**src/rtl/cpu_pkg.sv**
```systemverilog
// rtl/cpu_pkg.sv - shared widths, opcodes and EX-stage FSM encoding for the 8-bit pipeline
package cpu_pkg;
  localparam int DEF_DATA_W = 8;
  localparam int DEF_REG_AW = 3;
  localparam int DEF_OP_W   = 3;

  localparam logic [2:0] OP_NOP = 3'b000;
  localparam logic [2:0] OP_ADD = 3'b001;
  localparam logic [2:0] OP_SUB = 3'b010;
  localparam logic [2:0] OP_AND = 3'b011;
  localparam logic [2:0] OP_OR  = 3'b100;
  localparam logic [2:0] OP_XOR = 3'b101;
  localparam logic [2:0] OP_SHL = 3'b110;
  localparam logic [2:0] OP_MUL = 3'b111;

  typedef enum logic [1:0] {
    ST_IDLE    = 2'd0,
    ST_MUL_RUN = 2'd1,
    ST_MUL_WB  = 2'd2
  } ex_state_t;
endpackage

```
**src/rtl/ex_mul_iter.sv**
```systemverilog
// rtl/ex_mul_iter.sv - iterative shift-add multiplier, one partial product per clock (EX_MUL_EN only)
module ex_mul_iter import cpu_pkg::*; #(
  parameter int DATA_W = DEF_DATA_W
) (
  input  logic                  clk,
  input  logic                  rst,
  input  logic                  start,
  input  logic [DATA_W-1:0]     a,
  input  logic [DATA_W-1:0]     b,
  output logic                  last,
  output logic [2*DATA_W-1:0]   product
);
  localparam int CNT_W = $clog2(DATA_W);
  localparam logic [CNT_W-1:0] CNT_LAST = CNT_W'(DATA_W - 1);

  logic [2*DATA_W-1:0] mcand;
  logic [DATA_W-1:0]   mplier;
  logic [CNT_W-1:0]    cnt;
  logic                running;

  // product is final on the edge where last is high and then holds until the next start
  assign last = running && (cnt == CNT_LAST);

  always_ff @(posedge clk or posedge rst) begin
    if (rst) begin
      product <= '0;
      mcand   <= '0;
      mplier  <= '0;
      cnt     <= '0;
      running <= 1'b0;
    end else if (start) begin
      product <= '0;
      mcand   <= {{DATA_W{1'b0}}, a};
      mplier  <= b;
      cnt     <= '0;
      running <= 1'b1;
    end else if (running) begin
      if (mplier[0]) product <= product + mcand;
      mcand  <= mcand << 1;
      mplier <= mplier >> 1;
      cnt    <= cnt + 1'b1;
      if (last) running <= 1'b0;
    end
  end
endmodule

```
**src/rtl/ex_stage.sv**
```systemverilog
// rtl/ex_stage.sv - EX stage: combinational ALU feeding a registered EX/WB bundle with valid/ready
// EX_MUL_EN adds the iterative multiplier and its IDLE/MUL_RUN/MUL_WB FSM; otherwise opcode 111 is a NOP.
module ex_stage import cpu_pkg::*; #(
  parameter int DATA_W = DEF_DATA_W,
  parameter int REG_AW = DEF_REG_AW,
  parameter int OP_W   = DEF_OP_W
) (
  input  logic              clk,
  input  logic              rst,
  input  logic              in_valid,
  output logic              in_ready,
  input  logic [OP_W-1:0]   opcode_in,
  input  logic [DATA_W-1:0] rs1_data_in,
  input  logic [DATA_W-1:0] rs2_data_in,
  input  logic [REG_AW-1:0] rd_in,
  output logic              out_valid,
  input  logic              out_ready,
  output logic [DATA_W-1:0] result_out,
  output logic [REG_AW-1:0] rd_out,
  output logic              wb_en_out,
  output logic              carry_out,
  output logic              zero_out,
  output logic              busy
);
  localparam int SH_W = $clog2(DATA_W);

  logic              out_free, idle, accept, load_alu, load_mul, mul_start;
  logic [DATA_W-1:0] alu_res, mul_res;
  logic              alu_carry, alu_wb, mul_carry;
  logic [DATA_W:0]   sum;
  logic [REG_AW-1:0] mul_rd;

  assign out_free = !out_valid || out_ready;
  assign in_ready = !rst && idle && out_free;
  assign accept   = in_valid && in_ready;
  assign load_alu = accept && !mul_start;

  always_comb begin
    alu_res   = '0;
    alu_carry = 1'b0;
    alu_wb    = 1'b1;
    sum       = {1'b0, rs1_data_in} + {1'b0, rs2_data_in};
    case (opcode_in)
      OP_ADD: begin alu_res = sum[DATA_W-1:0]; alu_carry = sum[DATA_W]; end
      OP_SUB: begin alu_res = rs1_data_in - rs2_data_in; alu_carry = (rs1_data_in < rs2_data_in); end
      OP_AND: alu_res = rs1_data_in & rs2_data_in;
      OP_OR:  alu_res = rs1_data_in | rs2_data_in;
      OP_XOR: alu_res = rs1_data_in ^ rs2_data_in;
      OP_SHL: alu_res = rs1_data_in << rs2_data_in[SH_W-1:0];
      default: alu_wb = 1'b0; // NOP slot; MUL lands here only when it goes through the FSM or is not built
    endcase
  end

`ifdef EX_MUL_EN
  ex_state_t           state;
  logic                mul_last;
  logic [2*DATA_W-1:0] product;

  assign idle      = (state == ST_IDLE);
  assign busy      = !idle;
  assign mul_start = accept && (opcode_in == OP_MUL);
  assign load_mul  = (state == ST_MUL_WB) && out_free;
  assign mul_res   = product[DATA_W-1:0];
  assign mul_carry = |product[2*DATA_W-1:DATA_W];

  ex_mul_iter #(.DATA_W(DATA_W)) u_mul (
    .clk     (clk),
    .rst     (rst),
    .start   (mul_start),
    .a       (rs1_data_in),
    .b       (rs2_data_in),
    .last    (mul_last),
    .product (product)
  );
`else
  assign idle      = 1'b1;
  assign busy      = 1'b0;
  assign mul_start = 1'b0;
  assign load_mul  = 1'b0;
  assign mul_res   = '0;
  assign mul_carry = 1'b0;
  assign mul_rd    = '0;
`endif

  always_ff @(posedge clk or posedge rst) begin
    if (rst) begin
      out_valid  <= 1'b0;
      result_out <= '0;
      rd_out     <= '0;
      wb_en_out  <= 1'b0;
      carry_out  <= 1'b0;
      zero_out   <= 1'b0;
`ifdef EX_MUL_EN
      state      <= ST_IDLE;
      mul_rd     <= '0;
`endif
    end else begin
      if (load_alu) begin
        out_valid  <= 1'b1;
        result_out <= alu_res;
        rd_out     <= rd_in;
        wb_en_out  <= alu_wb;
        carry_out  <= alu_carry;
        zero_out   <= alu_wb && (alu_res == '0);
      end else if (load_mul) begin
        out_valid  <= 1'b1;
        result_out <= mul_res;
        rd_out     <= mul_rd;
        wb_en_out  <= 1'b1;
        carry_out  <= mul_carry;
        zero_out   <= (mul_res == '0);
      end else if (out_ready) begin
        out_valid  <= 1'b0;
      end
`ifdef EX_MUL_EN
      case (state)
        ST_IDLE:    if (mul_start) begin state <= ST_MUL_RUN; mul_rd <= rd_in; end
        ST_MUL_RUN: if (mul_last) state <= ST_MUL_WB;
        ST_MUL_WB:  if (load_mul) state <= ST_IDLE;
        default:    state <= ST_IDLE;
      endcase
`endif
    end
  end
endmodule

```
**config.mk**
```make
export PLATFORM = asap7
export DESIGN_NAME = ex_stage
export DESIGN_NICKNAME = d
export VERILOG_FILES = /design/src/rtl/cpu_pkg.sv /design/src/rtl/ex_mul_iter.sv /design/src/rtl/ex_stage.sv
export SDC_FILE = /design/constraint.sdc
export NUM_CORES = 1
export LEC_CHECK = 0
export ABC_AREA = 1
export BUFFER_PORTS_ARGS = -buffer_cell BUFx2_ASAP7_75t_R
export CAP_MARGIN = 0
export CORE_MARGIN = 2.5
export CORE_UTILIZATION = 63
export CORNER = BC
export CTS_CLUSTER_DIAMETER = 25
export CTS_CLUSTER_SIZE = 20
export DETAILED_ROUTE_END_ITERATION = 7
export GPL_TIMING_DRIVEN = 0
export PLACE_DENSITY = 0.88
export SLEW_MARGIN = 20
export SYNTH_ARGS = -nofsm -noshare
export SYNTH_HDL_FRONTEND = slang
export SYNTH_HIERARCHICAL = 1
export SYNTH_MINIMUM_KEEP_SIZE = 0
export SYNTH_SLANG_ARGS = --single-unit
```
**constraint.sdc**
```tcl
# times in ps, capacitances in fF
create_clock -name clk -period 556 [get_ports clk]
set_input_delay 27.8 -clock clk [delete_from_list [all_inputs] [get_ports clk]]
set_output_delay 27.8 -clock clk [all_outputs]
set_load 5 [all_outputs]
```
* After elaboration in Yosys (flattened, before gate mapping)
Cells that the tools add are included.
** Storage, ports and cells
- Flip-flop bits (word level) :: 15
- Output and inout bits :: 17
- Word-level logic and storage cells :: 38
** Cells by class
- Add/subtract/negate cells :: 2
- Magnitude comparators :: 1
- Equality and inequality tests :: 6
- Shifts and indexed selects :: 1
- Muxes and demuxes :: 10
- Bitwise gates (word level) :: 3
- Reduce and logical (&&, ||, !) cells :: 9
** Operators by type and width (number)
- $pmux W8 S6 :: 1
- $add A8 B8 Y9 :: 1
- $eq A3 B3 Y1 const B :: 3
- $and A8 B8 Y8 :: 1
- $logic_not A8 Y1 :: 1
- $lt A8 B8 Y1 :: 1
- $mux W8 :: 1
- $or A8 B8 Y8 :: 1
- $shl A8 B3 Y8 :: 1
- $sub A8 B8 Y8 :: 1
- $xor A8 B8 Y8 :: 1
- $eq A3 B2 Y1 const B :: 2
- $mux W1 :: 6
- $reduce_or A6 Y1 :: 1
- $eq A3 B1 Y1 const B :: 1
- $logic_and A1 B1 Y1 :: 3
- $mux W3 :: 1
- $logic_not A1 Y1 :: 2
- $pmux W1 S2 :: 1
- $reduce_bool A2 Y1 :: 1
- $logic_or A1 B1 Y1 :: 1

* Longest topological paths before layout
Gate-level depths: netlist (run 1).
- Depth in word-level cells :: 5
- Mapped depth :: 15

* Least setup slack after synthesis (run 1)
No wires, ideal clock.
- Path type :: input-to-reg
- From :: input rs2_data_in[0]
- To :: register result_out[5]
- Data arrival time :: 243.7 ps
- Slack :: 297.6 ps
- Stages :: 15
- Buffers on the path :: 1
- Cell sequence :: BUFx3 -> NAND2x2 -> INVx1 -> FAx1 -> INVx1 -> FAx1 -> INVx1 -> NAND2x1 -> AO21x1 -> OAI21x1 -> AO21x1 -> NAND2x1 -> NOR2x1 -> NOR2x1 -> AO21x2
** On the way
- Word-level cells in the longest chain between the ends :: 3
- Elaborated cells between the ends (all ways) :: 5
** RTL lines
- start: declaration :: RTL line ex_stage.sv:14 : input logic [DATA_W-1:0] rs2_data_in,
- $sub A8 B8 Y8 (tied with other cells) :: RTL line ex_stage.sv:45 : OP_SUB: begin alu_res = rs1_data_in - rs2_data_in; alu_carry = (rs1_data_in < rs2_data_in); end
- $pmux W8 S6 * :: RTL line ex_stage.sv:43 : case (opcode_in)
- $mux W8 * :: RTL line ex_stage.sv:98 : if (load_alu) begin
- end signal: assignment :: RTL line ex_stage.sv:100 : result_out <= alu_res;
- end signal: assignment :: RTL line ex_stage.sv:107 : result_out <= mul_res;
- end: declaration :: RTL line ex_stage.sv:18 : output logic [DATA_W-1:0] result_out,
Mark *: on every way between the ends. The rest lies on a longest branch, timed or not. The select of a mux whose other input is x is not followed.
A chain may end at the register's enable or synchronous reset.

* Worst setup path after layout (run 1)
Ends and elaborated chain as after synthesis.

==> results of run 1 <==
[layer usage]
| layer | vias up | GRT usage [%] | part of all wire [%] |
|---|---|---|---|
| M4 | 18 | 1.57 | 11 |
| M5 | 0 | 1.88 | 4.4 |
| M2 | 1384 | 11.4 | 37 |
| M6 | 0 | 0 | 0 |
| M3 | 123 | 11.0 | 48 |
| M1 | 1082 | - | - |
| M7 | - | 0 | 0 |
[cell type report]
cell class | count | area share (%)
multi-input combinational | 237 | 62.8
sequential | 15 | 13.8
inverter | 54 | 6.18
timing repair buffer | 33 | 5.83
buffer | 17 | 5.19
tap | 54 | 3.81
tie | 16 | 1.70
clock buffer | 4 | 0.706
[registers in the layout, summed over array words and instances (netlist names)]
name,count
rd_out,3
result_out,8
out_valid,1
carry_out,1
wb_en_out,1
zero_out,1
[worst paths after layout]
check / endpoint / depth (start not counted) / slack (ps)
max in group asynchronous: wb_en_out / 2 / 523
min reg2reg: result_out[1] / 1 / 39
min in group asynchronous: result_out[7] / 2 / 15
max: result_out[5] / 16 / 294
min: rd_out[1] / 2 / 8
max reg2reg: zero_out / 8 / 375
[power by group]
group          internal, uW  switching (uW)
clock                  9.57            12.0
combinational          42.8            70.5
sequential             41.3            4.36
[critical path: stages]
cell and delay (ps):
BUFx2 13, BUFx3 22, NAND2x2 16, INVx1 14, FAx1 26, INVx1 14, FAx1 18, INVx1 15
NAND2x1 16, AO21x1 22, OAI21x1 9, AO21x1 17, NAND2x1 10, NOR2x1 14, NOR2x1 10, AO21x2 14
[cells in the final DEF (no fill, tap or decap), drive strengths merged]
cell type | netlist | final
XOR2 | 4 | 4
AND3 | 2 | 2
BUF | 17 | 54
OA21 | 5 | 5
AOI211 | 2 | 2
OR3 | 2 | 2
AOI22 | 1 | 1
INV | 54 | 54
OAI22 | 2 | 2
NOR3 | 10 | 10
OAI21 | 23 | 23
TIELO | 1 | 1
AND2 | 9 | 9
FA | 3 | 3
MAJ | 1 | 1
OA211 | 1 | 1
AOI221 | 1 | 1
XNOR2 | 4 | 4
NAND2 | 49 | 49
OR2 | 4 | 4
TIEHI | 1 | 15
NAND3 | 10 | 10
AO21 | 26 | 26
DFFASRHQN | 15 | 15
NOR2 | 63 | 63
AOI21 | 15 | 15
[cell families (layout without fill, tap and decap cells)]
family | after synthesis | in the layout
buffers and inverters | 71 | 108
and+or+nand+nor | 149 | 149
adders and majority gates | 4 | 4
xor gates and xnor gates | 8 | 8
DFF | 15 | 15
other | 2 | 16
AOI/OAI and AO/OA | 76 | 76
[stage by stage]
stage	utilization [%]	setup slack [ps]	area, sq um	power, uW
final	74.9	294	41.3	181
after global routing	74.9	283	41.3	187
after CTS	74.9	294	41.3	181
after detailed placement	74.4	262	41.0	160
after global placement	74.4	264	41.0	159
after floorplan	-	298	37.0	139
==> results.yml, run 1 <==
status:
  status: "finished, final reports clean"
routing:
  drt_iter0_drc: 14
  vias_per_cell: 6.06
  route.m4.wl_microns: 74
  drt_wl_total_microns: 697
  wl_per_cell_microns: 1.62
  wl_m3_microns: 336
  postRouteAntennaNets: 0
  vias: 2607
  first_pass_iters: 3
  drc: 0
  wl_m2_microns: 255
timing:
  slew_violations: 0
  setup_viol: 0
  clock_skew_ps: 1.90
  finalHoldViolCount: 0
  fin_crit_sh_pct: 47.2
  hold_ws_ps: 8.42
  finalCriticalPeriod_ps: 262
  tightestPinTransition_ps: 88.9
  fmax_ghz: 3.81
  final.setup.tns_ps: 0
  rsz0062_at_grt: "false"
  maxSlewHeadroom_pct: 72.2
clock_tree:
  post_cts_resized: 0
  postCtsSetupBuffers: 0
  cts_hold_buf: 0
  cts_tree: "built"
  cts_sinks: 15
  cts_buffer_depth: 2
  cts-htree-levels: 1
  clock_latency_ps: 31
  clk_pin_slew_ps: 18
  cts_made_buffers: 3
  root_buffer: "BUFx2"
global_routing:
  gr-total-overflow: 0
  grt_pass1_wl_mm: 1.15
  grt_max_degree: 17
  grt_pass1_vias: 2498
  grt_use_total_pct: 5.36
floorplan:
  dieArea_sq_um: 159
  coreArea_sq_um: 55.1
  ios: 43
  die_y_microns: 12.6
  die-width_microns: 12.6
  num_rows: 27
  start_util_pct: 66.0
logic_synthesis:
  yosys.area.top_type: "DFFASRHQNx1"
  synth.area.top_cells: "DFFASRHQNx1, NOR2x1, NAND2x1, OAI21x1, INVx1"
  yosys.area_share.simple_pct: 42.5
  synth_seq_area_share_pct: 15.6
  synth_comb_area_leader: "simple AND/OR/NAND/NOR gates"
  synth-xor-area-share_pct: 3.65
  synthCells: 325
  synthTopCellsByCount: "NOR2x1, INVx1, NAND2x1"
  yosysMostFrequentCell: "NOR2x1"
  synth.avg_cell_area_sq_um: 0.112
  synth_seq_cells: 15
  synth-compound-area-share_pct: 23.0
  synth-warning-count: 32
  synth_ff_type: "DFFASRHQNx1"
  syn_area_sq_um: 36.4
  synth_fa_ha_area_share_pct: 2.04
  ys_async_sr_fraction_pct: 100
  yosysTopAreaCellShare_pct: 15.6
  synth_cell_types: 41
finish:
  drive_gt1_share_pct: 27.1
  syn_to_final_growth_pct: 13.4
  num_antenna_cells: 0
  num-fill-cells: 309
  seq_area_sq_um: 5.69
  nNetsFinal: 406
  multi_input_area_sq_um: 25.9
  fin_cells: 430
worst_setup_path:
  startpoint: "rs2_data_in[0]"
  critPathRequiredTime_ps: 574
  critPathMaxFanout: 10
  worst_setup_path_start_kind: "input pin"
  cp-end-kind: "flip-flop"
  path_class: "input pin to flip-flop"
  rr_startpoint: "out_valid"
  crit_arrival_ps: 280
job:
  maxCapViolCount: 0
power:
  p_per_area_nw_per_um2: 4370
  ir_worst_vdd_mv: 0.869
  leakagePower_uw: 0.0235
worst_hold_path:
  hold_path_class: "input pin to flip-flop"
  hp-start: "rd_in[1]"
placed_design:
  gp_congestion: 0.536
  io_buffers: 33
  hpwlAfterDp_microns: 623
  place_inst: 426
Note: power is estimated with default switching activity, not from simulation.
==> run 2: changes to the inputs <==
CORE_UTILIZATION = 53   (was 63)
PLACE_DENSITY = 0.79   (was 0.88)
clock period = 220 ps   (was 556 ps; I/O delays follow)
==> run 2 against run 1 <==
Net effect: global-route usage fell by 0.32 points; flip-flop and latch count did not move; die area increased by 11%; count of clock-buffer cells in the layout stayed put; register-to-register slack worse by 340 ps; final cell count up 5.1%; clock power rose to 3.8 times the previous value; sequential power grew to 2.5 times the previous value; critical endpoint unchanged; largest power group unchanged; highest routed layer unchanged.
==> results.yml, run 2 (synthesis results as in run 1) <==
routing:
  drt_wl_total_microns: 737
  postRouteAntennaNets: 0
  vias: 2673
  vias_per_cell: 5.91
  drc: 0
  drt_iter0_drc: 54
  first_pass_iters: 2
  wl_per_cell_microns: 1.63
timing:
  setup_viol: 0
  final.setup.worst_slack_ps: 7.35
  tightestPinTransition_ps: 88.3
  hold_ws_ps: 2.61
  finalCriticalPeriod_ps: 213
  maxSlewHeadroom_pct: 72.4
  clock_skew_ps: 2.58
  finalHoldViolCount: 0
  rsz0062_at_grt: "false"
  fin_crit_sh_pct: 96.7
  fmax_ghz: 4.70
  slew_violations: 0
finish:
  nNetsFinal: 424
  num-fill-cells: 395
  syn_to_final_growth_pct: 18.9
  num_antenna_cells: 0
  regMostFlops: "result_out"
  layout_common_cells: "NOR2x1, INVx1, BUFx2, NAND2x1, OAI21x1"
  top_regs: "result_out: 8 flops, rd_out: 3 flops"
  largest_register_ffs: 8
  layout_commonest_cell: "NOR2x1"
  utilization_pct: 67.3
  fin_cells: 452
  drive_gt1_share_pct: 31.0
placed_design:
  hpwlAfterDp_microns: 636
  place_inst: 430
  dp_slack_ps: -46.6
  io_buffers: 33
  gp_congestion: 0.505
power:
  power_frac_seq_pct: 23.2
  p_int_uw: 271
  p_per_area_nw_per_um2: 11400
  switching_share_pct: 45.3
  pwr-share-comb_pct: 60.5
  total_power_uw: 495
  leakagePower_uw: 0.0251
  ir_worst_vdd_mv: 2.69
  switchingPower_uw: 224
  p_clk_share_pct: 16.4
worst_setup_path:
  r2r_end: "zero_out"
  critPathRequiredTime_ps: 239
  critPathMaxFanout: 6
  endpoint: "result_out[5]"
  crit_arrival_ps: 231
  ff2ff_setup_slack_ps: 38
  path_class: "input pin to flip-flop"
  worst_setup_path_start_kind: "input pin"
  r2r_cells: 8
  cp-end-kind: "flip-flop"
  rr_startpoint: "out_valid"
  startpoint: "rs2_data_in[0]"
job:
  maxCapViolCount: 0
status:
  status: "finished, final reports clean"
floorplan:
  num_rows: 29
  die_y_microns: 13.3
  coreArea_sq_um: 64.3
  die-width_microns: 13.3
  start_util_pct: 56.6
  ios: 43
  dieArea_sq_um: 177
global_routing:
  gr-total-overflow: 0
  grt_pass1_vias: 2475
  grt_max_degree: 17
  grt_pass1_wl_mm: 1.20
  grt_use_total_pct: 5.04
clock_tree:
  root_buffer: "BUFx2"
  clock_latency_ps: 31
  cts_tree: "built"
  cts-htree-levels: 1
  cts_made_buffers: 3
  cts_sinks: 15
  cts_buffer_depth: 2
  clk_pin_slew_ps: 20
worst_hold_path:
  hold_path_class: "input pin to flip-flop"
run 2: how the worst min path moves through the flow:
stage | start | endpoint | slack [ps] | depth (start not counted)
final | rd_in[0] | rd_out[0] | 3 | 3
after global routing | rd_in[0] | rd_out[0] | 0.7 | 3
after CTS | rd_in[0] | rd_out[0] | 2 | 3
after detailed placement | rd_in[2] | rd_out[2] | 27 | 2
after global placement | rd_in[0] | rd_out[0] | 27 | 2
after floorplan | rd_in[0] | rd_out[0] | 14 | 1
run 2: power by group through the flow:
stage               registers [uW]  logic (uW)  clock network (uW)
finish                         115         300                81.0
global route                   116         314                86.0
CTS                            115         298                81.9
detailed placement             117         290                   0
global placement               117         288                   0
floorplan                      116         238                   0
run 2: layout make-up:
| cell class | instances | area [sq um] | share of cell area [%] |
|---|---|---|---|
| repair buffers | 51 | 3.92 | 9.06 |
| clock buffers | 4 | 0.452 | 1.04 |
| plain buffers | 17 | 2.32 | 5.36 |
| tie cells | 16 | 0.700 | 1.62 |
| flip-flops and latches | 15 | 5.69 | 13.1 |
| inverters | 54 | 2.57 | 5.93 |
| multi-input cells | 237 | 25.9 | 59.9 |
| well taps | 58 | 1.69 | 3.91 |
run 2: per-layer routing:
layer / global-route usage [%] / wire [microns] / vias to the layer above
M5: 1.36 / 26 / 0
M3: 9.89 / 347 / 106
M7: 0 / 0 / -
M6: 0 / 0 / 0
M2: 11.7 / 306 / 1431
M4: 1.40 / 57 / 16
M1: - / - / 1120
run 2: worst max-delay path, cell delays in order:
cell and delay (ps):
BUFx4f 12, BUFx12f 13, NAND2x2 10, INVx2 8
FAx1 23, INVx1 15, FAx1 18, INVx1 13
NAND2x1 13, AO21x2 22, OAI21x1 7, AO21x1 17
NAND2x1 9, NOR2x1 14, NOR2x1 9, AO21x2 13
run 2: metrics by stage:
step	area [sq um]	setup TNS (ps)
after floorplan	37.2	-9.39
after global placement	41.3	-175
after detailed placement	41.3	-182
after CTS	42.7	0
after global routing	43.3	0
final	43.3	0
run 2: repair_timing:
item                                   in CTS  in global routing
gates resized for setup                     0                  2
setup endpoints to repair                   3                  3
pin swaps                                   5                  5
setup buffers                               5                  6
endpoints found under the hold margin      22                  0
hold buffers                                7                  0
==> run 3: changes to the inputs <==
CAP_MARGIN = 20   (was 0)
CELL_PAD_IN_SITES_DETAIL_PLACEMENT = 0   (was not set)
CELL_PAD_IN_SITES_GLOBAL_PLACEMENT = 1   (was not set)
CORE_UTILIZATION = 41   (was 53)
PLACE_DENSITY = not set   (was 0.79)
PLACE_DENSITY_LB_ADDON = 0.1   (was not set)
TNS_END_PERCENT = 20   (was not set)
==> run 3 against run 2 <==
Net effect: first-iteration DRC count down 72%; final cell count up 1.1%; clock skew down 0.45 ps; worst hold slack better by 0.51 ps; critical path depth down 2; count of clock-buffer cells in the layout unchanged; total power down 6.2%; clock power down 32%; utilization down 17 points; sequential power about the same; maximum frequency up 2.4%; largest cell class unchanged; largest power group unchanged.
==> results.yml, run 3 (synthesis results as in run 1) <==
finish:
  syn_to_final_growth_pct: 17.6
  largest_register_ffs: 8
  drive_gt1_share_pct: 30.1
  multi_input_area_sq_um: 25.9
  layout_commonest_cell: "NOR2x1"
  utilization_pct: 49.9
  nNetsFinal: 419
  top_regs: "result_out: 8 flops, rd_out: 3 flops"
  seq_area_sq_um: 5.69
  regMostFlops: "result_out"
  num_antenna_cells: 0
  layout_common_cells: "NOR2x1, INVx1, BUFx2, NAND2x1, OAI21x1"
  num-fill-cells: 516
timing:
  finalHoldViolCount: 0
  hold_ws_ps: 3.12
  finalCriticalPeriod_ps: 208
  fin_crit_sh_pct: 94.4
  rsz0062_at_grt: "false"
  maxSlewHeadroom_pct: 71.9
  slew_violations: 0
  final.setup.worst_slack_ps: 12.4
  tightestPinTransition_ps: 89.9
  clock_skew_ps: 2.13
  fmax_ghz: 4.82
  setup_viol: 0
  final.setup.tns_ps: 0
worst_setup_path:
  worst_setup_path_start_kind: "input pin"
  rr_startpoint: "out_valid"
  cp-end-kind: "flip-flop"
  crit_arrival_ps: 235
  startpoint: "rs1_data_in[0]"
  crit_chain: "BUFx3 > NAND2x2 > INVx2 > FAx1 > INVx1 > FAx1 > NOR3x1 > NOR2x1 > NAND2x1 > NOR3x1 > NAND3x1 > NOR3x1 > NAND3x1 > OAI21x1"
  slowest_delay_ps: 43
  cpMaxStageDelayCell: "FAx1"
  critPathRequiredTime_ps: 247
  crit_family: "simple AND/OR/NAND/NOR gates"
  critPathBufInv: 3
  critPathMaxFanout: 4
  path_class: "input pin to flip-flop"
  crit_top_cell: "NOR3x1"
routing:
  drt_iter0_drc: 15
  route.m4.wl_microns: 39
  drt_wl_total_microns: 772
  wl_per_cell_microns: 1.69
  wl_m2_microns: 343
  first_pass_iters: 2
  drc: 0
  vias_per_cell: 5.61
  vias: 2564
  postRouteAntennaNets: 0
  wl_m3_microns: 358
floorplan:
  start_util_pct: 42.4
  die_y_microns: 14.4
  num_rows: 34
  ios: 43
  die-width_microns: 14.4
  dieArea_sq_um: 208
  coreArea_sq_um: 85.8
clock_tree:
  root_buffer: "BUFx2"
  cts-htree-levels: 1
  clk_pin_slew_ps: 18
  cts_sinks: 15
  cts_tree: "built"
  clock_latency_ps: 31
  cts_made_buffers: 3
  cts_buffer_depth: 2
global_routing:
  grt_max_degree: 17
  grt_pass1_wl_mm: 1.24
  grt_pass1_vias: 2486
  gr-total-overflow: 0
  grt_use_total_pct: 4.47
status:
  status: "finished, final reports clean"
power:
  ir_worst_vdd_mv: 3.16
  leakagePower_uw: 0.0244
  total_power_uw: 464
  p_per_area_nw_per_um2: 10900
placed_design:
  hpwlAfterDp_microns: 669
  dp_slack_ps: -50.1
  io_buffers: 33
  gp_congestion: 0.548
worst_hold_path:
  hp-start: "rd_in[1]"
  hold_path_class: "input pin to flip-flop"
job:
  maxCapViolCount: 0
==> run 3: layout make-up <==
class | count | share of cell area (%)
clock buffer | 4 | 0.681
multi-input combinational | 237 | 60.6
tap | 68 | 4.63
inverter | 54 | 5.99
sequential | 15 | 13.3
timing repair buffer | 47 | 8.38
tie | 16 | 1.63
buffer | 16 | 4.80
==> run 3: path summary, 6_finish.rpt <==
path	endpoint	slack (ps)	cells after the start
min reg2reg	result_out[1]	38	1
max in group asynchronous	rd_out[2]	192	3
max	zero_out	12	14
min in group asynchronous	out_valid	10	3
min	rd_out[1]	3	3
max reg2reg	zero_out	33	8
==> run 3: report_power, final <==
group,total [uW],switching [uW],leakage [uW],internal (uW)
Sequential,115,10.4,0.00168,104
Combinational,295,180,0.0225,115
Clock,55.1,30.9,0.000174,24.2
==> run 3: worst min-delay path, cell delays in order <==
cell and delay, ps:
BUFx2 10, BUFx2 12, AO21x1 14
==> run 3: through the flow <==
step                      area (sq um)  cells
after global routing              42.8    457
after floorplan                   37.2    339
after detailed placement          41.6    440
after global placement            41.6    440
final                             42.8    457
after CTS                         42.9    456
==> run 3: timing repair <==
item,4_1_cts,5_1_grt
setup buffers,5,2
hold buffers,7,0
resized for setup,1,2
setup endpoints to repair,3,3
pin swaps,5,8
endpoints found under the hold margin,16,0
==> run 3: layer usage <==
metal  up-vias  GRT usage (%)  part of all wire [%]
M1        1109              -                     -
M2        1361           10.2                    44
M3          74           8.88                    46
M4          20           1.18                   5.1
M5           0           1.32                   4.0
M6           0              0                     0
M7           -              0                     0
